<file path="src/rtl/refill_return_buffer.sv">
// Cache-refill return buffer: assembles one line from wrap-order
// bus beats, forwards arrived words to the pipeline, flags burst errors.
//
// Ports:
//   clk, rst            clock, synchronous active-high reset
//   start, first_idx    begin a refill at the critical word index
//   beat_valid/data/last  bus read-return channel, one word per beat
//   rd_idx -> rd_word, rd_hit   pipeline read port, no latency
//   line, word_mask     assembled line and per-word arrival flags
//   busy, done, err     FILL state, completion pulse, sticky length error
module refill_return_buffer #(
   parameter  int WORD_W     = 32,
   parameter  int LINE_WORDS = 4,
   localparam int IDX_W      = $clog2(LINE_WORDS)
) (
   input  logic                         clk,
   input  logic                         rst,
   input  logic                         start,
   input  logic [IDX_W-1:0]             first_idx,
   input  logic                         beat_valid,
   input  logic [WORD_W-1:0]            beat_data,
   input  logic                         beat_last,
   input  logic [IDX_W-1:0]             rd_idx,
   output logic [WORD_W-1:0]            rd_word,
   output logic                         rd_hit,
   output logic [WORD_W*LINE_WORDS-1:0] line,
   output logic [LINE_WORDS-1:0]        word_mask,
   output logic                         busy,
   output logic                         done,
   output logic                         err
);

   typedef enum logic [1:0] {
      IDLE,
      FILL,
      DONE
   } state_t;

   localparam logic [IDX_W-1:0] LAST_CNT = IDX_W'(LINE_WORDS - 1);

   state_t            state;
   state_t            state_nxt;
   logic [WORD_W-1:0] mem [LINE_WORDS];
   logic [IDX_W-1:0]  ptr;
   logic [IDX_W-1:0]  cnt;
   logic              accept;
   logic              full_cnt;
   logic              end_beat;

   // a start in the same cycle always wins, so its beat is dropped
   assign accept   = (state == FILL) && beat_valid && !start;
   assign full_cnt = (cnt == LAST_CNT);
   assign end_beat = accept && (full_cnt || beat_last);

   always_ff @(posedge clk) begin
      if (rst) begin
         state <= IDLE;
      end else begin
         state <= state_nxt;
      end
   end

   always_comb begin
      state_nxt = state;
      if (start) begin
         state_nxt = FILL;
      end else begin
         unique case (state)
            IDLE: state_nxt = IDLE;
            FILL: if (end_beat) state_nxt = DONE;
            DONE: state_nxt = IDLE;
            default: state_nxt = IDLE;
         endcase
      end
   end

   always_ff @(posedge clk) begin
      if (rst) begin
         for (int i = 0; i < LINE_WORDS; i++) begin
            mem[i] <= '0;
         end
         word_mask <= '0;
         ptr       <= '0;
         cnt       <= '0;
         err       <= 1'b0;
      end else if (start) begin
         // line data is kept; only arrival tracking restarts
         word_mask <= '0;
         ptr       <= first_idx;
         cnt       <= '0;
         err       <= 1'b0;
      end else if (accept) begin
         mem[ptr]       <= beat_data;
         word_mask[ptr] <= 1'b1;
         ptr            <= ptr + 1'b1;
         cnt            <= cnt + 1'b1;
         // early beat_last or a full burst without beat_last
         if (end_beat && (full_cnt != beat_last)) begin
            err <= 1'b1;
         end
      end
   end

   for (genvar g = 0; g < LINE_WORDS; g++) begin : g_pack
      assign line[g*WORD_W +: WORD_W] = mem[g];
   end

   // same-cycle beat to the requested slot is forwarded directly
   always_comb begin
      rd_word = mem[rd_idx];
      rd_hit  = word_mask[rd_idx];
      if (accept && (ptr == rd_idx)) begin
         rd_word = beat_data;
         rd_hit  = 1'b1;
      end
   end

   assign busy = (state == FILL);
   assign done = (state == DONE);

endmodule

</file>
<file path="config.mk">
export PLATFORM = asap7
export DESIGN_NAME = refill_return_buffer
export DESIGN_NICKNAME = d
export VERILOG_FILES = /design/src/rtl/refill_return_buffer.sv
export SDC_FILE = /design/constraint.sdc
export NUM_CORES = 1
export LEC_CHECK = 0
export BUFFER_PORTS_ARGS = -buffer_cell BUFx2_ASAP7_75t_R
export CAP_MARGIN = 10
export CELL_PAD_IN_SITES_DETAIL_PLACEMENT = 1
export CELL_PAD_IN_SITES_GLOBAL_PLACEMENT = 2
export CORE_MARGIN = 1.5
export CORE_UTILIZATION = 28
export CORNER = BC
export CTS_CLUSTER_DIAMETER = 50
export DETAILED_ROUTE_END_ITERATION = 10
export PLACE_DENSITY = 0.68
export SLEW_MARGIN = 20
export SYNTH_ARGS = -nofsm -noshare
export SYNTH_HDL_FRONTEND = slang
export SYNTH_SLANG_ARGS = --single-unit
export TNS_END_PERCENT = 10
</file>
<file path="constraint.sdc">
# times in ps, capacitances in fF
create_clock -name clk -period 190 [get_ports clk]
set_input_delay 9.5 -clock clk [delete_from_list [all_inputs] [get_ports clk]]
set_output_delay 9.5 -clock clk [all_outputs]
set_load 5 [all_outputs]
</file>
<file path="asap7_excerpts/config.mk">
# Excerpt of asap7/config.mk
# A value set with ?= is a default, which the design's own settings replace.
export DONT_USE_CELLS          = *x1p*_ASAP7* *xp*_ASAP7*
export DONT_USE_CELLS          += SDF* ICG*
export IO_PLACER_H             ?= M4
export IO_PLACER_V             ?= M5
export PLACE_DENSITY ?= 0.60
export MIN_ROUTING_LAYER       ?= M2
export MIN_CLK_ROUTING_LAYER   ?= M4
export MAX_ROUTING_LAYER       ?= M7
</file>
<file path="asap7_excerpts/tech.lef">
# Excerpt of asap7/lef/asap7_tech_1x_201209.lef
LAYER M2
  TYPE ROUTING ;
  DIRECTION HORIZONTAL ;
  WIDTH 0.018 ;
  PITCH 0.045 0.036 ;
END M2
LAYER M3
  TYPE ROUTING ;
  DIRECTION VERTICAL ;
  PITCH 0.036 ;
  WIDTH 0.018 ;
END M3
LAYER M4
  TYPE ROUTING ;
  DIRECTION HORIZONTAL ;
  PITCH 0.048 ;
  WIDTH 0.024 ;
END M4
LAYER M5
  TYPE ROUTING ;
  DIRECTION VERTICAL ;
  PITCH 0.048 ;
  WIDTH 0.024 ;
END M5
LAYER M6
  TYPE ROUTING ;
  DIRECTION HORIZONTAL ;
  PITCH 0.064 ;
  WIDTH 0.032 ;
END M6
LAYER M7
  TYPE ROUTING ;
  DIRECTION VERTICAL ;
  PITCH 0.064 ;
  WIDTH 0.032 ;
  TYPE ROUTING ;
  DIRECTION VERTICAL ;
END M7
# Excerpt of asap7/lef/asap7sc7p5t_28_R_1x_220121a.lef
SITE asap7sc7p5t
  CLASS CORE ;
  SIZE 0.054 BY 0.270 ;
END asap7sc7p5t
</file>
<file path="asap7_excerpts/setRC.tcl">
# Excerpt of asap7/setRC.tcl
# Resistance in kohm and capacitance in fF, per um of wire. Final timing uses extracted values instead.
set_layer_rc -layer M2 -resistance 4.62311E-02 -capacitance 1.84542E-01
set_layer_rc -layer M3 -resistance 3.63251E-02 -capacitance 1.53955E-01
set_layer_rc -layer M4 -resistance 2.03083E-02 -capacitance 1.89434E-01
set_layer_rc -layer M5 -resistance 1.93005E-02 -capacitance 1.71593E-01
set_layer_rc -layer M6 -resistance 1.18619E-02 -capacitance 1.76146E-01
set_layer_rc -layer M7 -resistance 1.25311E-02 -capacitance 1.47030E-01
set_wire_rc -signal -resistance 3.23151E-02 -capacitance 1.73323E-01
set_wire_rc -clock -resistance 5.13971E-02 -capacitance 1.44549E-01
</file>
<file path="asap7_excerpts/cells.lib">
/* An excerpt, not the whole library; the values are those that the flow read. It holds, for a
   selection of cell families, the type with the most total area after synthesis of the first run.
   Some cells of the worst setup path after layout of the first run are included. Delay tables are
   given for some arcs of that path, cut to the rows and columns near its slews and loads. Of an
   arc's conditions, only those that set its delay on the path are kept. Further tables are
   examples, with their first few index points only. Units and nominal conditions, the same in each
   file, are given once. Everything else is left out. */
/* asap7/lib/NLDM/asap7sc7p5t_AO_RVT_FF_nldm_211120.lib.gz */
library (asap7sc7p5t_AO_RVT_FF_nldm_211120) {
  delay_model : table_lookup;
  capacitive_load_unit (1,ff);
  leakage_power_unit : "1pW";
  time_unit : "1ps";
  voltage_unit : "1V";
  input_threshold_pct_fall : 50;
  input_threshold_pct_rise : 50;
  nom_temperature : 0;
  nom_voltage : 0.77;
  output_threshold_pct_fall : 50;
  output_threshold_pct_rise : 50;
  slew_lower_threshold_pct_fall : 10;
  slew_lower_threshold_pct_rise : 10;
  slew_upper_threshold_pct_fall : 90;
  slew_upper_threshold_pct_rise : 90;
  operating_conditions (PVT_0P77V_0C) {
    process : 1;
    temperature : 0;
    voltage : 0.77;
  }
  cell (AO21x1_ASAP7_75t_R) {
    area : 0.08748;
    leakage_power () {
      value : 82.0151;
    }
    pin (Y) {
      direction : output;
      function : "(A1 * A2) + (B)";
    }
    pin (A1) {
      direction : input;
      capacitance : 0.620008;
      rise_capacitance : 0.620008;
      fall_capacitance : 0.611597;
    }
    pin (A2) {
      direction : input;
      capacitance : 0.634173;
      rise_capacitance : 0.634173;
      fall_capacitance : 0.634001;
    }
    pin (B) {
      direction : input;
      capacitance : 0.634463;
      rise_capacitance : 0.626818;
      fall_capacitance : 0.634463;
    }
  }
}
/* asap7/lib/NLDM/asap7sc7p5t_INVBUF_RVT_FF_nldm_220122.lib.gz */
library (asap7sc7p5t_INVBUF_RVT_FF_nldm_211120) {
  lu_table_template (delay_template_7x7_x1) {
    variable_1 : input_net_transition;
    variable_2 : total_output_net_capacitance;
  }
  cell (BUFx6f_ASAP7_75t_R) {
    area : 0.1458;
    pin (Y) {
      direction : output;
      function : "A";
      timing () {
        related_pin : "A";
        timing_sense : positive_unate;
        timing_type : combinational;
        cell_fall (delay_template_7x7_x1) {
          index_1 ("5, 10, 20, 40, 80");
          index_2 ("2.88, 5.76, 11.52, 23.04");
          values ( \
            "11.6621, 13.293, 16.0337, 20.8956", \
            "13.3651, 14.9841, 17.745, 22.5971", \
            "16.4406, 18.0847, 20.795, 25.6444", \
            "20.8547, 22.59, 25.426, 30.38", \
            "27.0463, 28.9333, 31.9833, 37.1106" \
          );
        }
      }
    }
    pin (A) {
      direction : input;
      capacitance : 1.33316;
      rise_capacitance : 1.33316;
      fall_capacitance : 1.32962;
    }
  }
  cell (INVx1_ASAP7_75t_R) {
    area : 0.04374;
    leakage_power () {
      value : 32.6162;
    }
    pin (Y) {
      direction : output;
      function : "!A";
    }
    pin (A) {
      direction : input;
      capacitance : 0.683716;
      rise_capacitance : 0.683678;
      fall_capacitance : 0.683716;
    }
  }
}
/* asap7/lib/NLDM/asap7sc7p5t_OA_RVT_FF_nldm_211120.lib.gz */
library (asap7sc7p5t_OA_RVT_FF_nldm_211120) {
  lu_table_template (delay_template_7x7_x1) {
    variable_1 : input_net_transition;
    variable_2 : total_output_net_capacitance;
  }
  cell (OA21x2_ASAP7_75t_R) {
    area : 0.10206;
    pin (Y) {
      direction : output;
      function : "(A1 * B) + (A2 * B)";
      timing () {
        related_pin : "B";
        timing_sense : positive_unate;
        timing_type : combinational;
        when : "(A1 * A2)";
        cell_fall (delay_template_7x7_x1) {
          index_1 ("5, 10");
          index_2 ("1.44, 2.88");
          values ( \
            "12.4677, 14.5516", \
            "14.1352, 16.1933" \
          );
        }
      }
    }
    pin (A1) {
      direction : input;
      capacitance : 0.618357;
      rise_capacitance : 0.61012;
      fall_capacitance : 0.618357;
    }
    pin (A2) {
      direction : input;
      capacitance : 0.64849;
      rise_capacitance : 0.64849;
      fall_capacitance : 0.648421;
    }
    pin (B) {
      direction : input;
      capacitance : 0.636321;
      rise_capacitance : 0.636321;
      fall_capacitance : 0.629252;
    }
  }
}
/* asap7/lib/NLDM/asap7sc7p5t_SIMPLE_RVT_FF_nldm_211120.lib.gz */
library (asap7sc7p5t_SIMPLE_RVT_FF_nldm_250407) {
  lu_table_template (delay_template_7x7) {
    variable_1 : input_net_transition;
    variable_2 : total_output_net_capacitance;
  }
  cell (AND3x1_ASAP7_75t_R) {
    area : 0.08748;
    cell_leakage_power : 64.4823;
    leakage_power () {
      value : 64.4823;
    }
    pin (Y) {
      direction : output;
      function : "(A * B * C)";
    }
    pin (A) {
      direction : input;
      capacitance : 0.653322;
      rise_capacitance : 0.652422;
      fall_capacitance : 0.653322;
    }
    pin (B) {
      direction : input;
      capacitance : 0.612447;
      rise_capacitance : 0.612447;
      fall_capacitance : 0.601276;
    }
    pin (C) {
      direction : input;
      capacitance : 0.645417;
      rise_capacitance : 0.645417;
      fall_capacitance : 0.633478;
    }
  }
  cell (NOR3x1_ASAP7_75t_R) {
    area : 0.16038;
    cell_leakage_power : 48.4867;
    leakage_power () {
      value : 48.4867;
    }
    pin (Y) {
      direction : output;
      function : "(!A * !B * !C)";
    }
    pin (A) {
      direction : input;
      capacitance : 1.43523;
      rise_capacitance : 1.43523;
      fall_capacitance : 1.43052;
    }
    pin (B) {
      direction : input;
      capacitance : 1.39649;
      rise_capacitance : 1.34722;
      fall_capacitance : 1.39649;
    }
    pin (C) {
      direction : input;
      capacitance : 1.3572;
      rise_capacitance : 1.30257;
      fall_capacitance : 1.3572;
    }
  }
  cell (OR4x2_ASAP7_75t_R) {
    area : 0.11664;
    pin (Y) {
      direction : output;
      function : "(A) + (B) + (C) + (D)";
      timing () {
        related_pin : "C";
        timing_sense : positive_unate;
        timing_type : combinational;
        cell_fall (delay_template_7x7) {
          index_1 ("10, 20, 40");
          index_2 ("5.76, 11.52, 23.04");
          values ( \
            "40.5636, 49.1541, 63.989", \
            "42.2917, 50.8846, 65.7045", \
            "45.6838, 54.2735, 69.1358" \
          );
        }
      }
    }
    pin (A) {
      direction : input;
      capacitance : 0.656953;
      rise_capacitance : 0.656953;
      fall_capacitance : 0.655805;
    }
    pin (B) {
      direction : input;
      capacitance : 0.61397;
      rise_capacitance : 0.602273;
      fall_capacitance : 0.61397;
    }
    pin (C) {
      direction : input;
      capacitance : 0.611683;
      rise_capacitance : 0.599487;
      fall_capacitance : 0.611683;
    }
    pin (D) {
      direction : input;
      capacitance : 0.629715;
      rise_capacitance : 0.616013;
      fall_capacitance : 0.629715;
    }
  }
}
/* asap7/lib/NLDM/asap7sc7p5t_SEQ_RVT_FF_nldm_220123.lib */
library (asap7sc7p5t_SEQ_RVT_FF_nldm_220123) {
  lu_table_template (delay_template_7x7) {
    variable_1 : input_net_transition;
    variable_2 : total_output_net_capacitance;
  }
  power_lut_template (passive_power_template_7x1) {
    variable_1 : input_transition_time;
  }
  cell (DFFHQNx1_ASAP7_75t_R) {
    area : 0.2916;
    leakage_power () {
      value : 150.698;
    }
    pin (QN) {
      direction : output;
      function : "IQN";
      timing () {
        related_pin : "CLK";
        timing_sense : non_unate;
        timing_type : rising_edge;
        cell_rise (delay_template_7x7) {
          index_1 ("10, 20, 40");
          index_2 ("0.72, 1.44, 2.88, 5.76");
          values ( \
            "35.3278, 38.6193, 44.0722, 53.2093", \
            "37.8917, 41.225, 46.6707, 55.7888", \
            "41.5975, 44.9369, 50.3807, 59.4977" \
          );
        }
      }
    }
    pin (CLK) {
      direction : input;
      capacitance : 0.52201;
      rise_capacitance : 0.517449;
      fall_capacitance : 0.52201;
      internal_power () {
        when : "(!D * !QN)";
        fall_power (passive_power_template_7x1) {
          index_1 ("5, 10, 20");
          values ( \
            "0.729938, 0.724046, 0.718802" \
          );
        }
      }
    }
    pin (D) {
      direction : input;
      capacitance : 0.62135;
      rise_capacitance : 0.62135;
      fall_capacitance : 0.619256;
    }
    ff (IQN,IQNN) {
      clocked_on : "CLK";
      next_state : "!D";
    }
  }
}
</file>
Yosys cells after proc, flatten, opt, wreduce, memory -nomap -nowiden
Memories as Yosys holds them, arrays and structs flattened.
Cells that the tools add are included.
{"block": "totals", "ram_bits": 128, "reg_bits": 11, "n_memories": 1, "output_inout_bits": 168}
{"block": "op_classes", "n_lt_le_gt_ge": 3, "bitwise": 2, "reduce_logical": 13, "n_mux": 20, "eq_ne": 6, "add_sub_neg": 2}
{"name": "mem", "words": 4, "word_bits": 32, "rd": 5, "rd_ports_with_merged_regs": 0, "write_ports": 4, "line": "43", "text": "logic [WORD_W-1:0] mem [LINE_WORDS];"}
{"operator": "$mux 32", "count": 2}
{"operator": "$reduce_or 32->1", "count": 1}
{"operator": "$mux 1", "count": 13}
{"operator": "$logic_and 1x1->1", "count": 6}
{"operator": "$lt 2x3->1 const B", "count": 2}
{"operator": "$mux 2", "count": 3}
{"operator": "$add 2x1->2 const B", "count": 2}
{"operator": "$eq 2x2->1 const B", "count": 2}
{"operator": "$or 4x4->4", "count": 1}
{"operator": "$ne 3x2->1 const B", "count": 1}
{"operator": "$reduce_or 3->1", "count": 1}
{"operator": "$bmux 1 s2", "count": 1}
{"operator": "$demux 1 s2", "count": 1}
{"operator": "$eq 2x1->1 const B", "count": 1}
{"operator": "$eq 2x2->1", "count": 1}
{"operator": "$ge 2x1->1 const B", "count": 1}
{"operator": "$reduce_and 2->1", "count": 1}
{"operator": "$reduce_bool 2->1", "count": 1}
{"operator": "$reduce_or 2->1", "count": 1}
{"operator": "$logic_not 1->1", "count": 1}
{"operator": "$logic_or 1x1->1", "count": 1}
{"operator": "$ne 1x1->1", "count": 1}
{"operator": "$not 1->1", "count": 1}

Logic depth before layout (Yosys ltp)
Gate-level depths: netlist of the first run.
{"block": "depth", "word_depth": 9, "depth_mapped": 7}

Least setup slack after synthesis of the first run
No wires, ideal clock.
{"block": "synth_path", "kind": "reg-to-output", "start": "reg state[1]", "end": "out rd_word[0]", "slack_ps": 8.8, "arrival_time_ps": 171.7, "t_required_ps": 180.5, "stages_incl_launch_ff": 7, "path_cell_list": "DFFHQNx1 -> INVx1 -> OR4x1 -> BUFx2 -> NOR2x1 -> BUFx3 -> OA21x2"}
{"block": "synth_between", "elab_chain_cells": 5}
{"item": "start: declaration", "line": "41", "text": "state_t state;"}
{"item": "start signal: assignment", "line": "59", "text": "state <= state_nxt;"}
{"item": "$eq 2x1->1", "line": "51", "text": "assign accept = (state == FILL) && beat_valid && !start;"}
{"item": "$logic_and 1x1->1 (2 in series)", "line": "51"}
{"item": "$logic_and 1x1->1", "line": "112", "text": "if (accept && (ptr == rd_idx)) begin"}
{"item": "$mux 32", "line": "112"}
{"item": "end: declaration", "line": "24", "text": "output logic [WORD_W-1:0] rd_word,"}
Every way passes these cells.

Worst setup path in the final report of the first run
{"block": "layout_path", "start": "reg state[1]", "end": "out rd_word[20]"}
Same word-level chain as after synthesis.

Use of the excerpt's cells after synthesis of the first run
{"lib_cell": "DFFHQNx1", "count": 139, "area_um2": 40.532}
{"lib_cell": "AO21x1", "count": 169, "area_um2": 14.784}
{"lib_cell": "NOR3x1", "count": 63, "area_um2": 10.104}
{"lib_cell": "INVx1", "count": 140, "area_um2": 6.124}
{"lib_cell": "AND3x1", "count": 65, "area_um2": 5.686}
{"lib_cell": "OA21x2", "count": 34, "area_um2": 3.470}
{"lib_cell": "BUFx6f", "count": 1, "area_um2": 0.146}
{"lib_cell": "types not in the excerpt (22)", "count": 373, "area_um2": 35.619}
{"lib_cell": "all cells", "count": 984, "area_um2": 116.465}

Worst setup path after layout of the first run, arc by arc
With extracted wires. A load is pins plus wire; the timer also models wire resistance, so a delay can differ from the table's value at that load.
{"block": "layout_launch", "kind": "reg-to-output", "launch_clk_at_ps": 64.0}
{"lib_cell": "DFFHQNx1", "arc": "CLK to QN", "edge_in_out": "rise to rise", "input_wire_delay_ps": 0.0, "input_slew_ps": 15.0, "output_load_fF": 1.58, "arc_delay_ps": 40.4, "t_out_ps": 104.4}
{"lib_cell": "INVx1", "arc": "A to Y", "edge_in_out": "rise to fall", "input_wire_delay_ps": 0.1, "input_slew_ps": 18.2, "output_load_fF": 2.10, "arc_delay_ps": 11.6, "t_out_ps": 116.1}
{"lib_cell": "OR4x2", "arc": "C to Y", "edge_in_out": "fall to fall", "input_wire_delay_ps": 0.1, "input_slew_ps": 14.9, "output_load_fF": 7.51, "arc_delay_ps": 43.4, "t_out_ps": 159.6}
{"lib_cell": "BUFx6f", "arc": "A to Y", "edge_in_out": "fall to fall", "input_wire_delay_ps": 1.0, "input_slew_ps": 29.5, "output_load_fF": 12.86, "arc_delay_ps": 20.9, "t_out_ps": 181.6}
{"lib_cell": "OR3x1", "arc": "B to Y", "edge_in_out": "fall to fall", "input_wire_delay_ps": 7.7, "input_slew_ps": 28.8, "output_load_fF": 0.88, "arc_delay_ps": 24.6, "t_out_ps": 213.9}
{"lib_cell": "OA21x2", "arc": "B to Y", "edge_in_out": "fall to fall", "input_wire_delay_ps": 0.1, "input_slew_ps": 9.6, "output_load_fF": 1.42, "arc_delay_ps": 13.9, "t_out_ps": 227.9}
{"lib_cell": "BUFx6f", "arc": "A to Y", "edge_in_out": "fall to fall", "input_wire_delay_ps": 0.1, "input_slew_ps": 8.1, "output_load_fF": 5.20, "arc_delay_ps": 13.8, "t_out_ps": 241.9}
{"block": "layout_path_end", "arrival_time_ps": 242.3, "t_required_ps": 180.5, "slack_ps": -61.8}

==> impl_table.tex, run 1 <==
\begin{tabular}{lr}
\hline
Metric & Value \\
\hline
\multicolumn{2}{l}{\textbf{Outcome}} \\
\quad Status & complete, but fails checks \\
\quad Failing checks & setup timing \\
\multicolumn{2}{l}{\textbf{Global routing}} \\
\quad Global-route congestion overflow total & 0 \\
\quad First-pass GRT wire length & 5580 µm \\
\quad Via count of the first global-routing pass & 9421 \\
\quad Pin count of the biggest net entering global routing & 75 \\
\quad Total routing usage reported by global routing & under 10\% \\
\multicolumn{2}{l}{\textbf{Die}} \\
\quad Die Width & about 23 µm \\
\quad Effective utilization at floorplan & 28.3\% \\
\quad Number of top-level pins & around 210 \\
\quad \# rows & 75 \\
\quad Height of the die & around 23 µm \\
\quad Placeable core region & 412 µm² \\
\quad Area enclosed by the die boundary & between 500 and 600 µm² \\
\multicolumn{2}{l}{\textbf{Timing}} \\
\quad Max-slew headroom at the worst pin & roughly two fifths \\
\quad Min Clock Period, post-route & around 250 ps \\
\quad Final number of hold-violating endpoints & 0 \\
\quad Final Hold Slack & roughly 2.8 ps \\
\quad Highest attainable clock frequency & $\sim$4000 MHz \\
\quad Final Worst Setup Slack & -61.8 ps \\
\quad Fraction of the cycle the final worst path needs & 133\% \\
\quad Number of slew-limit violations in the final report & 0 \\
\quad Setup TNS after final layout & -1973 ps \\
\quad Clock Skew & 5.50 ps \\
\quad Final setup violation count & 33 \\
\quad Least-Margin Pin Slew & 194 ps \\
\quad RSZ-0062 raised after global routing & yes \\
\multicolumn{2}{l}{\textbf{Clocking}} \\
\quad Clk slew on worst S/H paths & 15 ps \\
\quad Number of H-tree branching levels & 4 \\
\quad Clock buffer depth & 2 \\
\quad Root buffer selected by CTS & BUFx4 \\
\quad CTS buffer count & 17 \\
\quad CTS tree & built \\
\quad Insertion delay of the later-clocked pin in the worst-skew pair & 64 ps \\
\quad CTS Sinks & 139 \\
\multicolumn{2}{l}{\textbf{Critical path}} \\
\quad Nature of the critical path startpoint & flop \\
\quad Arrival time of the worst setup path & about 240 ps \\
\quad CP peak stage delay & about 43 ps \\
\quad Element type at the critical path end & output port \\
\quad Library cell contributing the largest single delay on the critical path & OR4x2 \\
\quad Sequence of cells on the critical path & INVx1 > OR4x2 > BUFx6f > OR3x1 > OA21x2 > BUFx6f \\
\quad Required time of the critical path & 181 ps \\
\quad Dominant cell type by count on the critical path & BUFx6f \\
\quad Maximum fanout count along the critical path & 11 \\
\quad Type of the worst setup path & reg2out \\
\multicolumn{2}{l}{\textbf{Cells and area}} \\
\quad Cell Count, Final, Fillers Out & approximately 1400 \\
\quad Top library cells by usage in the layout, fill and taps aside & BUFx2 (271), AO21x1 (169), INVx1 (140) \\
\quad Diode count & 0 \\
\quad Commonest non-fill, non-tap cell in the layout & BUFx2 \\
\quad Final standard cell area without fillers & 151 µm² \\
\quad Share of post-route cells with drive strength above 1 & 41.4\% \\
\quad Area overhead of the layout relative to synthesis & 29.6\% \\
\quad Final net count & 1314 \\
\multicolumn{2}{l}{\textbf{Yosys}} \\
\quad Most used flip-flop cell after synthesis & DFFHQNx1 \\
\quad \#FFs+latches synth & 139 \\
\quad Count of synthesis-stage warnings from yosys & 1 \\
\quad Sequential fraction of the synthesis area & 34.8\% \\
\quad Mapped Cells & 984 \\
\quad Area of the mapped netlist & between 100 and 150 µm² \\
\quad Net count after synthesis & between 1000 and 1500 \\
\quad Number of distinct library cells after synthesis & 29 \\
\quad Share of flip-flops with an asynchronous set or reset after synthesis & 0\% \\
\quad Syn avg cell area & approximately 0.12 µm² \\
\multicolumn{2}{l}{\textbf{Flow run}} \\
\quad Max capacitance violation total & 0 \\
\multicolumn{2}{l}{\textbf{Pwr}} \\
\quad LEAKAGE & $\sim$110 nW \\
\quad Maximum ir drop on the vdd rail & 7.46 mV \\
\quad Part of the power in combinational logic & approximately 15\% \\
\quad Net switching power figure & $\sim$0.00076 W \\
\quad Part of the total power dissipated in the clock network & a little under half \\
\quad Fraction of power spent switching nets & 25.0\% \\
\quad Areal power density over the cells & 20100 nW/µm² \\
\quad Cell Int Power & 0.00228 W \\
\quad Proportion of power drawn by flip-flops and latches & 37.4\% \\
\multicolumn{2}{l}{\textbf{Routing}} \\
\quad Routed via count divided by cell count & 6.75 \\
\quad Detailed-routing iteration count for the pre-antenna-repair pass & 4 \\
\quad Total wire length after detailed routing & 3770 µm \\
\quad \# DRC & 0 \\
\quad WL/cell & 2.63 µm \\
\quad Number of routed nets with antenna violations & 0 \\
\quad Total number of vias & 9688 \\
\quad 1st-iter DRT viols & between 100 and 150 \\
\multicolumn{2}{l}{\textbf{Placement}} \\
\quad Dpl cell area & between 100 and 150 µm² \\
\quad Total placed cells including tap cells & 1311 \\
\quad Number of port buffers & 208 \\
\quad Final HPWL DP & 2690 µm \\
\quad Routability congestion estimate & 0.542 \\
\multicolumn{2}{l}{\textbf{Hold path}} \\
\quad Hold/Removal Path Class & in2reg \\
\hline
\end{tabular}
-- sequential cells by signal, summed over array words and instances (netlist names) --
name,count
word_mask,4
mem,128
err,1
state,2
ptr,2
cnt,2
-- power groups by stage --
stage | logic [W] | clock network, W | registers, W
after floorplan | 0.000290 | 0 | 0.00117
after global placement | 0.000407 | 0 | 0.00117
after detailed placement | 0.000407 | 0 | 0.00117
after CTS | 0.000470 | 0.00145 | 0.00114
after global routing | 0.000490 | 0.00148 | 0.00114
final | 0.000469 | 0.00143 | 0.00114
-- path summary, 6_finish.rpt --
kind	endpoint	start	cells after the start	slack (ps)
setup / recovery	rd_word[20]	state[1]$_SDFFE_PP0P_	6	-62
hold / removal	mem[2][1]$_SDFFCE_PN0P_	beat_data[1]	5	3
setup reg to reg	mem[3][12]$_DFFE_PP_	ptr[1]$_SDFFE_PP0P_	6	1
hold reg to reg	word_mask[0]$_SDFFE_PP0P_	word_mask[0]$_SDFFE_PP0P_	1	37
-- synth_stat cells (3+ instances only) --
library cell  number  area [µm²]
NOR2x1            99        8.66
AND2x2            37        3.24
AO21x2            23        2.35
OA211x2           37        4.32
BUFx12f            7        1.84
XOR2x2             4       0.642
INVx1            140        6.12
BUFx3             13        1.14
NAND2x1           37        3.24
NOR3x1            63        10.1
BUFx2             63        4.59
AND3x1            65        5.69
AO21x1           169        14.8
DFFHQNx1         139        40.5
OR3x1             35        3.06
OA21x2            34        3.47
AOI21x1            3       0.350
-- area by class of cell --
cell class | instances | area (µm²)
inverter | 140 | 6.12
tap | 150 | 4.37
clock buffer | 29 | 6.36
multi-input combinational | 621 | 62.2
sequential | 139 | 40.5
clock inverter | 3 | 0.262
timing repair buffer | 354 | 31.0
fill | 2573 | 261
-- per-layer routing --
| metal | GRT usage (%) | share of wire, % | routed length [µm] | vias to the layer above |
|---|---|---|---|---|
| M5 | 1.97 | 3.1 | 118 | 0 |
| M6 | 0 | 0 | 0 | 0 |
| M4 | 2.41 | 6.4 | 243 | 124 |
| M2 | 18.9 | 43 | 1620 | 5334 |
| M3 | 16.2 | 47 | 1780 | 425 |
| M1 | - | - | - | 3805 |
| M7 | 0 | 0 | 0 | - |
-- worst max-delay path, delay by kind of cell (launching register included) --
family | cells | cell delay, ps
flip-flops | 1 | 40
AND/OR/NAND/NOR | 2 | 68
buffers and inverters | 3 | 46
AO/OA/AOI/OAI | 1 | 14
-- metrics by stage --
step	total power (W)	utilization, %	setup WS, ps
2_1_floorplan	0.00146	-	8.81
3_3_place_gp	0.00158	32.7	1.18
3_5_place_dp	0.00158	32.7	1.08
4_1_cts	0.00306	36.4	-64.0
5_1_grt	0.00311	36.6	-72.2
6_report	0.00304	36.6	-61.8
-- kinds of logic after synthesis --
logic type / synth area share (%)
buf+inv: 11.9
simple gates: 30.4
flops: 34.8
xor+xnor: 0.826
compound gates: 22.1
-- repair_timing --
item                                    CTS  global route
pin swaps                                16            15
endpoints found under the hold margin   139             1
gates cloned                              1             1
setup buffers                             0             1
endpoints found under the setup margin   33            44
hold buffers                             89             1
resized for setup                        82            14
Power figures use the tool's default switching activity.
==> run 2: changes to the inputs <==
==> constraint.sdc (replaced) <==
# times in ps, capacitances in fF
create_clock -name clk -period 300 [get_ports clk]
set_input_delay 15 -clock clk [delete_from_list [all_inputs] [get_ports clk]]
set_output_delay 15 -clock clk [all_outputs]
set_load 5 [all_outputs]
==> run 2 against run 1 <==
Effect of this change: the flow now finishes without violations; global-route usage is 0.15 points lower; wire length down 1.8%; combinational power is 44% lower; final cell count fell by 2.4%; register-to-register slack gained 74 ps; critical path type unchanged; critical endpoint unchanged.
==> impl_table.tex, run 2 (synthesis results as in run 1) <==
\begin{tabular}{lr}
\hline
Metric & Value \\
\hline
\multicolumn{2}{l}{\textbf{Critical path}} \\
\quad Type of the worst setup path & reg2out \\
\quad Nature of the critical path startpoint & flop \\
\quad Required time of the critical path & 285 ps (+104 ps) \\
\quad Arrival time of the worst setup path & 272 ps (+29 ps) \\
\quad Element type at the critical path end & output port \\
\quad Maximum fanout count along the critical path & 34 (+23) \\
\multicolumn{2}{l}{\textbf{Cells and area}} \\
\quad Final net count & 1279 (-2.7\%) \\
\quad Diode count & 0 (unchanged) \\
\quad Post-Route Utilization & 35.0\% (-1.6 points) \\
\quad Area overhead of the layout relative to synthesis & 24.1\% \\
\quad Largest register FFs & 128 (unchanged) \\
\quad Share of post-route cells with drive strength above 1 & 39.5\% (-1.9 points) \\
\quad Fill cell total of the finished layout & 2555 (-0.70\%) \\
\quad Largest Register & mem \\
\quad Top library cells by usage in the layout, fill and taps aside & BUFx2 (286), AO21x1 (169), INVx1 (140) \\
\quad Top Registers & mem: 128 flops, word\_mask: 4 flops \\
\quad Commonest non-fill, non-tap cell in the layout & BUFx2 \\
\multicolumn{2}{l}{\textbf{Outcome}} \\
\quad Status & finished clean \\
\multicolumn{2}{l}{\textbf{Clocking}} \\
\quad CTS Sinks & 139 (unchanged) \\
\quad Clk slew on worst S/H paths & 14 ps (about the same) \\
\quad CTS tree & built \\
\quad CTS buffer count & 17 (unchanged) \\
\quad Number of buffers inserted by post-CTS setup repair & 0 (unchanged) \\
\quad Number of H-tree branching levels & 4 (unchanged) \\
\quad Root buffer selected by CTS & BUFx4 \\
\quad Clock buffer depth & 2 (unchanged) \\
\quad Insertion delay of the later-clocked pin in the worst-skew pair & 62 ps (-2 ps) \\
\multicolumn{2}{l}{\textbf{Routing}} \\
\quad Routed via count divided by cell count & 6.87 (+1.9\%) \\
\quad Total wire length after detailed routing & 3700 µm (-1.8\%) \\
\quad M4 wire length & 246 µm (+1.2\%) \\
\quad Detailed-routing iteration count for the pre-antenna-repair pass & 3 (-1) \\
\quad \# DRC & 0 (unchanged) \\
\quad DRT M2 WL & 1660 µm (+2.0\%) \\
\quad WL/cell & 2.64 µm (+0.70\%) \\
\quad Total number of vias & 9630 (-0.60\%) \\
\quad Number of routed nets with antenna violations & 0 (unchanged) \\
\quad 1st-iter DRT viols & 152 (+20\%) \\
\quad Routed length on M3 & 1680 µm (-5.8\%) \\
\multicolumn{2}{l}{\textbf{Die}} \\
\quad Placeable core region & 412 µm² (unchanged) \\
\quad Area enclosed by the die boundary & 547 µm² (unchanged) \\
\quad Height of the die & 23.4 µm (unchanged) \\
\quad \# rows & 75 (unchanged) \\
\quad Die Width & 23.4 µm (unchanged) \\
\quad Effective utilization at floorplan & 28.3\% (unchanged) \\
\quad Number of top-level pins & 209 (unchanged) \\
\multicolumn{2}{l}{\textbf{Timing}} \\
\quad Final number of hold-violating endpoints & 0 (unchanged) \\
\quad Min Clock Period, post-route & approximately 290 ps \\
\quad Setup TNS after final layout & 0 ps (+1973 ps) \\
\quad Least-Margin Pin Slew & 145 ps (-49.2 ps) \\
\quad Clock Skew & 3.30 ps (-2.20 ps) \\
\quad RSZ-0062 raised after global routing & no \\
\quad Final setup violation count & 0 (-100\%) \\
\quad Final Hold Slack & 4.23 ps (+1.46 ps) \\
\quad Number of slew-limit violations in the final report & 0 (unchanged) \\
\quad Max-slew headroom at the worst pin & 54.7\% (+15 points) \\
\quad Fraction of the cycle the final worst path needs & 95.6\% \\
\quad Final Worst Setup Slack & 13.2 ps (+75.0 ps) \\
\quad Highest attainable clock frequency & 3490 MHz \\
\multicolumn{2}{l}{\textbf{Global routing}} \\
\quad Total routing usage reported by global routing & 7.96\% (-0.15 points) \\
\quad Pin count of the biggest net entering global routing & 37 (-51\%) \\
\quad Via count of the first global-routing pass & 9263 (-1.7\%) \\
\quad First-pass GRT wire length & 5500 µm (-1.5\%) \\
\quad Global-route congestion overflow total & 0 (unchanged) \\
\multicolumn{2}{l}{\textbf{Placement}} \\
\quad Number of port buffers & 208 (unchanged) \\
\quad Routability congestion estimate & 0.542 (about the same) \\
\quad Final HPWL DP & 2590 µm (-3.7\%) \\
\quad Worst setup slack after placement & 70.3 ps (+69.2 ps) \\
\multicolumn{2}{l}{\textbf{Hold path}} \\
\quad Hold/Removal Path Class & in2reg \\
\multicolumn{2}{l}{\textbf{Flow run}} \\
\quad Max capacitance violation total & 0 (unchanged) \\
\multicolumn{2}{l}{\textbf{Pwr}} \\
\quad LEAKAGE & 97.3 nW (-7.7\%) \\
\quad Final Total Pwr & 0.00193 W (-37\%) \\
\quad Areal power density over the cells & 13300 nW/µm² (-34\%) \\
\quad Maximum ir drop on the vdd rail & 3.87 mV (-48\%) \\
\hline
\end{tabular}
-- run 2: cell types whose count changed in the layout (fill, tap and decap cells not counted), moves of 2 or more --
cell	previous run	this run
BUFx2	271	286
BUFx3	31	21
BUFx6f	43	10
INVx5	0	3
BUFx24	7	5
BUFx4f	8	2
-- run 2: routing by layer --
| metal | vias to the layer above | share of wire [%] | track usage (%) |
|---|---|---|---|
| M1 | 3735 | - | - |
| M2 | 5331 | 45 | 18.7 |
| M3 | 426 | 45 | 15.4 |
| M4 | 138 | 6.6 | 2.84 |
| M5 | 0 | 3.2 | 1.88 |
| M6 | 0 | 0 | 0 |
| M7 | - | 0 | 0 |
-- run 2: path summary, 6_finish.rpt --
| check | from | cells past startpoint | end | slack [ps] |
|---|---|---|---|---|
| worst max-delay path | state[1]$_SDFFE_PP0P_ | 6 | rd_word[20] | 13 |
| worst min-delay path | rst | 4 | mem[0][24]$_SDFFCE_PN0P_ | 4 |
| worst max register to register | ptr[0]$_SDFFE_PP0P_ | 5 | mem[3][15]$_DFFE_PP_ | 75 |
| worst min register to register | word_mask[0]$_SDFFE_PP0P_ | 1 | word_mask[0]$_SDFFE_PP0P_ | 37 |
-- run 2: power breakdown --
group	internal (W)	total, W	switching (W)	leakage, nW
Sequential	0.000712	0.000720	0.00000856	22.9
Combinational	0.000104	0.000262	0.000158	67.7
Clock	0.000624	0.000945	0.000320	6.70
-- run 2: critical path, stage by stage, from the launching register on --
cell and delay (ps):
DFFHQNx1 51, INVx1 16, OR4x1 37, BUFx4f 34, OR3x1 29, OA21x2 13, BUFx2 19
-- run 2: per-stage QoR --
step	area, µm²	std cells
floorplan	116	984
global placement	132	1289
detailed placement	132	1289
CTS	144	1401
global route	144	1401
finish	144	1401
-- run 2: final cells by class --
| class | instances | area [µm²] | area share [%] |
|---|---|---|---|
| clock buffer | 26 | 6.37 | 4.41 |
| timing repair buffer | 319 | 24.4 | 16.9 |
| clock inverter | 6 | 0.569 | 0.394 |
| inverter | 140 | 6.12 | 4.24 |
| sequential | 139 | 40.5 | 28.1 |
| multi-input combinational | 621 | 62.2 | 43.0 |
| tap | 150 | 4.37 | 3.03 |
-- run 2: what timing repair did --
item / CTS / global route
hold buffers: 80 / 0
setup endpoints to repair: 0 / 22
resized for setup: 0 / 3
hold endpoints to repair: 138 / 0
==> run 3: changes to the inputs <==
==> constraint.sdc (replaced) <==
# times in ps, capacitances in fF
create_clock -name clk -period 300 [get_ports clk]
set_input_delay 45 -clock clk [delete_from_list [all_inputs] [get_ports clk]]
set_output_delay 45 -clock clk [all_outputs]
set_load 5 [all_outputs]
==> run 3 against run 2 <==
Effect of this change: via count fell by 3.8%; hold slack improved by 1.4 ps; utilization fell by 1.3 points; maximum frequency fell by 1.0%; critical endpoint is now rd_word[6].
==> impl_table.tex, run 3 (synthesis results as in run 1) <==
\begin{tabular}{lr}
\hline
Metric & Value \\
\hline
\multicolumn{2}{l}{\textbf{Timing}} \\
\quad Clock Skew & 3.66 ps (+0.361 ps) \\
\quad RSZ-0062 raised after global routing & yes \\
\quad Max-slew headroom at the worst pin & 52.0\% (-2.7 points) \\
\quad Highest attainable clock frequency & 3450 MHz (-1.0\%) \\
\quad Min Clock Period, post-route & 290 ps (+2.98 ps) \\
\quad Fraction of the cycle the final worst path needs & 96.6\% (+0.99 points) \\
\quad Final setup violation count & 0 (unchanged) \\
\quad Number of slew-limit violations in the final report & 0 (unchanged) \\
\quad Least-Margin Pin Slew & 154 ps (+8.72 ps) \\
\quad Final number of hold-violating endpoints & 0 (unchanged) \\
\quad Final Worst Setup Slack & 10.2 ps (-2.98 ps) \\
\multicolumn{2}{l}{\textbf{Die}} \\
\quad Height of the die & 23.4 µm (unchanged) \\
\quad Placeable core region & 412 µm² (unchanged) \\
\quad \# rows & 75 (unchanged) \\
\quad Area enclosed by the die boundary & 547 µm² (unchanged) \\
\quad Effective utilization at floorplan & 28.3\% (unchanged) \\
\quad Number of top-level pins & 209 (unchanged) \\
\quad Die Width & 23.4 µm (unchanged) \\
\multicolumn{2}{l}{\textbf{Clocking}} \\
\quad Clock buffer depth & 2 (unchanged) \\
\quad Root buffer selected by CTS & BUFx4 \\
\quad CTS tree & built \\
\quad Number of H-tree branching levels & 4 (unchanged) \\
\quad Insertion delay of the later-clocked pin in the worst-skew pair & 63 ps (about the same) \\
\quad Clk slew on worst S/H paths & 12 ps (-2 ps) \\
\quad CTS buffer count & 17 (unchanged) \\
\quad CTS Sinks & 139 (unchanged) \\
\multicolumn{2}{l}{\textbf{Cells and area}} \\
\quad Fill cell total of the finished layout & 2453 (-4.0\%) \\
\quad Share of post-route cells with drive strength above 1 & 36.5\% (-3.0 points) \\
\quad Area overhead of the layout relative to synthesis & 19.5\% \\
\quad Commonest non-fill, non-tap cell in the layout & BUFx2 \\
\quad Post-Route Utilization & 33.8\% (-1.3 points) \\
\quad Diode count & 0 (unchanged) \\
\quad Top Registers & mem: 128 flops, word\_mask: 4 flops \\
\quad Largest register FFs & 128 (unchanged) \\
\quad Final net count & 1214 (-5.1\%) \\
\quad FF/Latch Area & 40.6 µm² (+0.11\%) \\
\quad Top library cells by usage in the layout, fill and taps aside & BUFx2 (190), AO21x1 (169), INVx1 (139) \\
\quad Combined area of the multi-input logic cells & 62.2 µm² (about the same) \\
\quad Cell Count, Final, Fillers Out & 1334 (-4.8\%) \\
\quad Largest Register & mem \\
\quad Final standard cell area without fillers & 139 µm² (-3.7\%) \\
\multicolumn{2}{l}{\textbf{Routing}} \\
\quad DRT M2 WL & 1550 µm (-6.3\%) \\
\quad Routed length on M3 & 1720 µm (+2.6\%) \\
\quad 1st-iter DRT viols & 129 (-15\%) \\
\quad Detailed-routing iteration count for the pre-antenna-repair pass & 2 (-1) \\
\quad M4 wire length & 212 µm (-14\%) \\
\quad Total wire length after detailed routing & 3610 µm (-2.5\%) \\
\quad WL/cell & 2.71 µm (+2.4\%) \\
\quad Number of routed nets with antenna violations & 0 (unchanged) \\
\quad \# DRC & 0 (unchanged) \\
\quad Total number of vias & 9265 (-3.8\%) \\
\quad Routed via count divided by cell count & 6.95 (+1.0\%) \\
\multicolumn{2}{l}{\textbf{Outcome}} \\
\quad Status & finished clean \\
\multicolumn{2}{l}{\textbf{Critical path}} \\
\quad Terminus of the critical flop-to-flop path & mem[2][11]\$\_SDFFCE\_PN0P\_ \\
\quad Type of the worst setup path & reg2out \\
\quad Element type at the critical path end & output port \\
\quad Sequence of cells on the critical path & INVx2 > OR4x1 > BUFx3 > BUFx4f > OR3x1 > OA21x2 > BUFx2 \\
\quad Number of cell instances on the worst register-to-register path & 6 (+1) \\
\quad Arrival time of the worst setup path & 245 ps (-27 ps) \\
\quad Maximum fanout count along the critical path & 13 (-62\%) \\
\quad Buf+Inv Stages, Crit Path & 4 (+1) \\
\quad Required time of the critical path & 255 ps (-30 ps) \\
\quad Startpoint of the most critical setup path & state[1]\$\_SDFFE\_PP0P\_ \\
\quad Nature of the critical path startpoint & flop \\
\quad Largest delay contributor family on the critical path & buffers and inverters \\
\quad Library cell contributing the largest single delay on the critical path & DFFHQNx2 \\
\quad RR Startpoint & ptr[1]\$\_SDFFE\_PP0P\_ \\
\quad Flop-to-flop setup slack & 77 ps (about the same) \\
\quad CP peak stage delay & 43 ps (-8 ps) \\
\multicolumn{2}{l}{\textbf{Pwr}} \\
\quad Areal power density over the cells & 12500 nW/µm² (-6.4\%) \\
\quad LEAKAGE & 94.9 nW (-2.4\%) \\
\quad Maximum ir drop on the vdd rail & 3.66 mV (-5.3\%) \\
\multicolumn{2}{l}{\textbf{Placement}} \\
\quad Worst setup slack after placement & 30.5 ps (-39.8 ps) \\
\quad Dpl cell area & 132 µm² (+0.49\%) \\
\quad Total placed cells including tap cells & 1295 (+0.47\%) \\
\quad Final HPWL DP & 2580 µm (-0.25\%) \\
\quad Routability congestion estimate & 0.535 (-1.4\%) \\
\quad Number of port buffers & 208 (unchanged) \\
\multicolumn{2}{l}{\textbf{Hold path}} \\
\quad Hold/Removal Path Class & in2reg \\
\quad HP Start & first\_idx[0] \\
\quad Number of cells on the worst hold path & 3 (-1) \\
\quad Worst hold path endpoint & ptr[0]\$\_SDFFE\_PP0P\_ \\
\multicolumn{2}{l}{\textbf{Global routing}} \\
\quad Pin count of the biggest net entering global routing & 50 (+35\%) \\
\quad Global-route congestion overflow total & 0 (unchanged) \\
\quad Via count of the first global-routing pass & 9024 (-2.6\%) \\
\quad First-pass GRT wire length & 5360 µm (-2.5\%) \\
\quad Total routing usage reported by global routing & 7.78\% (-0.17 points) \\
\multicolumn{2}{l}{\textbf{Flow run}} \\
\quad Max capacitance violation total & 0 (unchanged) \\
\hline
\end{tabular}
-- run 3: cell count changes in the layout (fill, tap and decap cells not counted), sizes merged --
cell	previous run	this run
INV	146	143
BUF	345	281
-- run 3: final cells by class --
cell class | count | area share [%]
tap | 150 | 3.14
inverter | 140 | 4.41
timing repair buffer | 254 | 14.7
sequential | 139 | 29.2
clock buffer | 27 | 3.76
clock inverter | 3 | 0.157
multi-input combinational | 621 | 44.7
-- run 3: through the flow --
stage	TNS, ps	hold WS [ps]	power, W
2_1_floorplan	0	35.1	0.000925
3_3_place_gp	0	36.8	0.000984
3_5_place_dp	0	37.3	0.000984
4_1_cts	0	1.91	0.00175
5_1_grt	-6.82	2.04	0.00178
6_report	0	5.62	0.00174
-- run 3: timing repair --
action / 4_1_cts / 5_1_grt
resized for setup: 5 / 30
endpoints found under the hold margin: 2 / 0
gates cloned: 0 / 2
hold buffers: 2 / 0
setup buffers: 4 / 1
endpoints found under the setup margin: 33 / 17
pin swaps: 1 / 8
-- run 3: metal layers --
layer	GRT usage, %	vias up	part of all wire (%)
M7	0	-	0
M6	0	0	0
M5	2.08	0	3.4
M4	2.51	132	5.9
M3	15.7	379	48
M2	17.6	5151	43
M1	-	3603	-
-- run 3: report_power, final --
| group | switching (W) | internal, W | total, W | leakage (nW) |
|---|---|---|---|---|
| logic | 0.000154 | 0.0000946 | 0.000248 | 66.8 |
| registers | 0.00000740 | 0.000713 | 0.000721 | 23.0 |
| clock network | 0.000283 | 0.000485 | 0.000768 | 5.07 |
-- run 3: worst register-to-register path, stage by stage, from the launching register on --
cell      delay (ps)
DFFHQNx2          43
BUFx3             20
NOR2x2            12
AND5x2            68
BUFx6f            37
NOR3x1            17
AO21x2            20
-- run 3: worst max-delay path by stage --
stage | to | depth (start not counted) | slack (ps)
finish | rd_word[6] | 7 | 10
global route | rd_word[6] | 7 | -2
CTS | rd_word[10] | 6 | 2
detailed placement | rd_word[16] | 8 | 31
global placement | rd_word[25] | 8 | 30
floorplan | rd_word[0] | 6 | 83
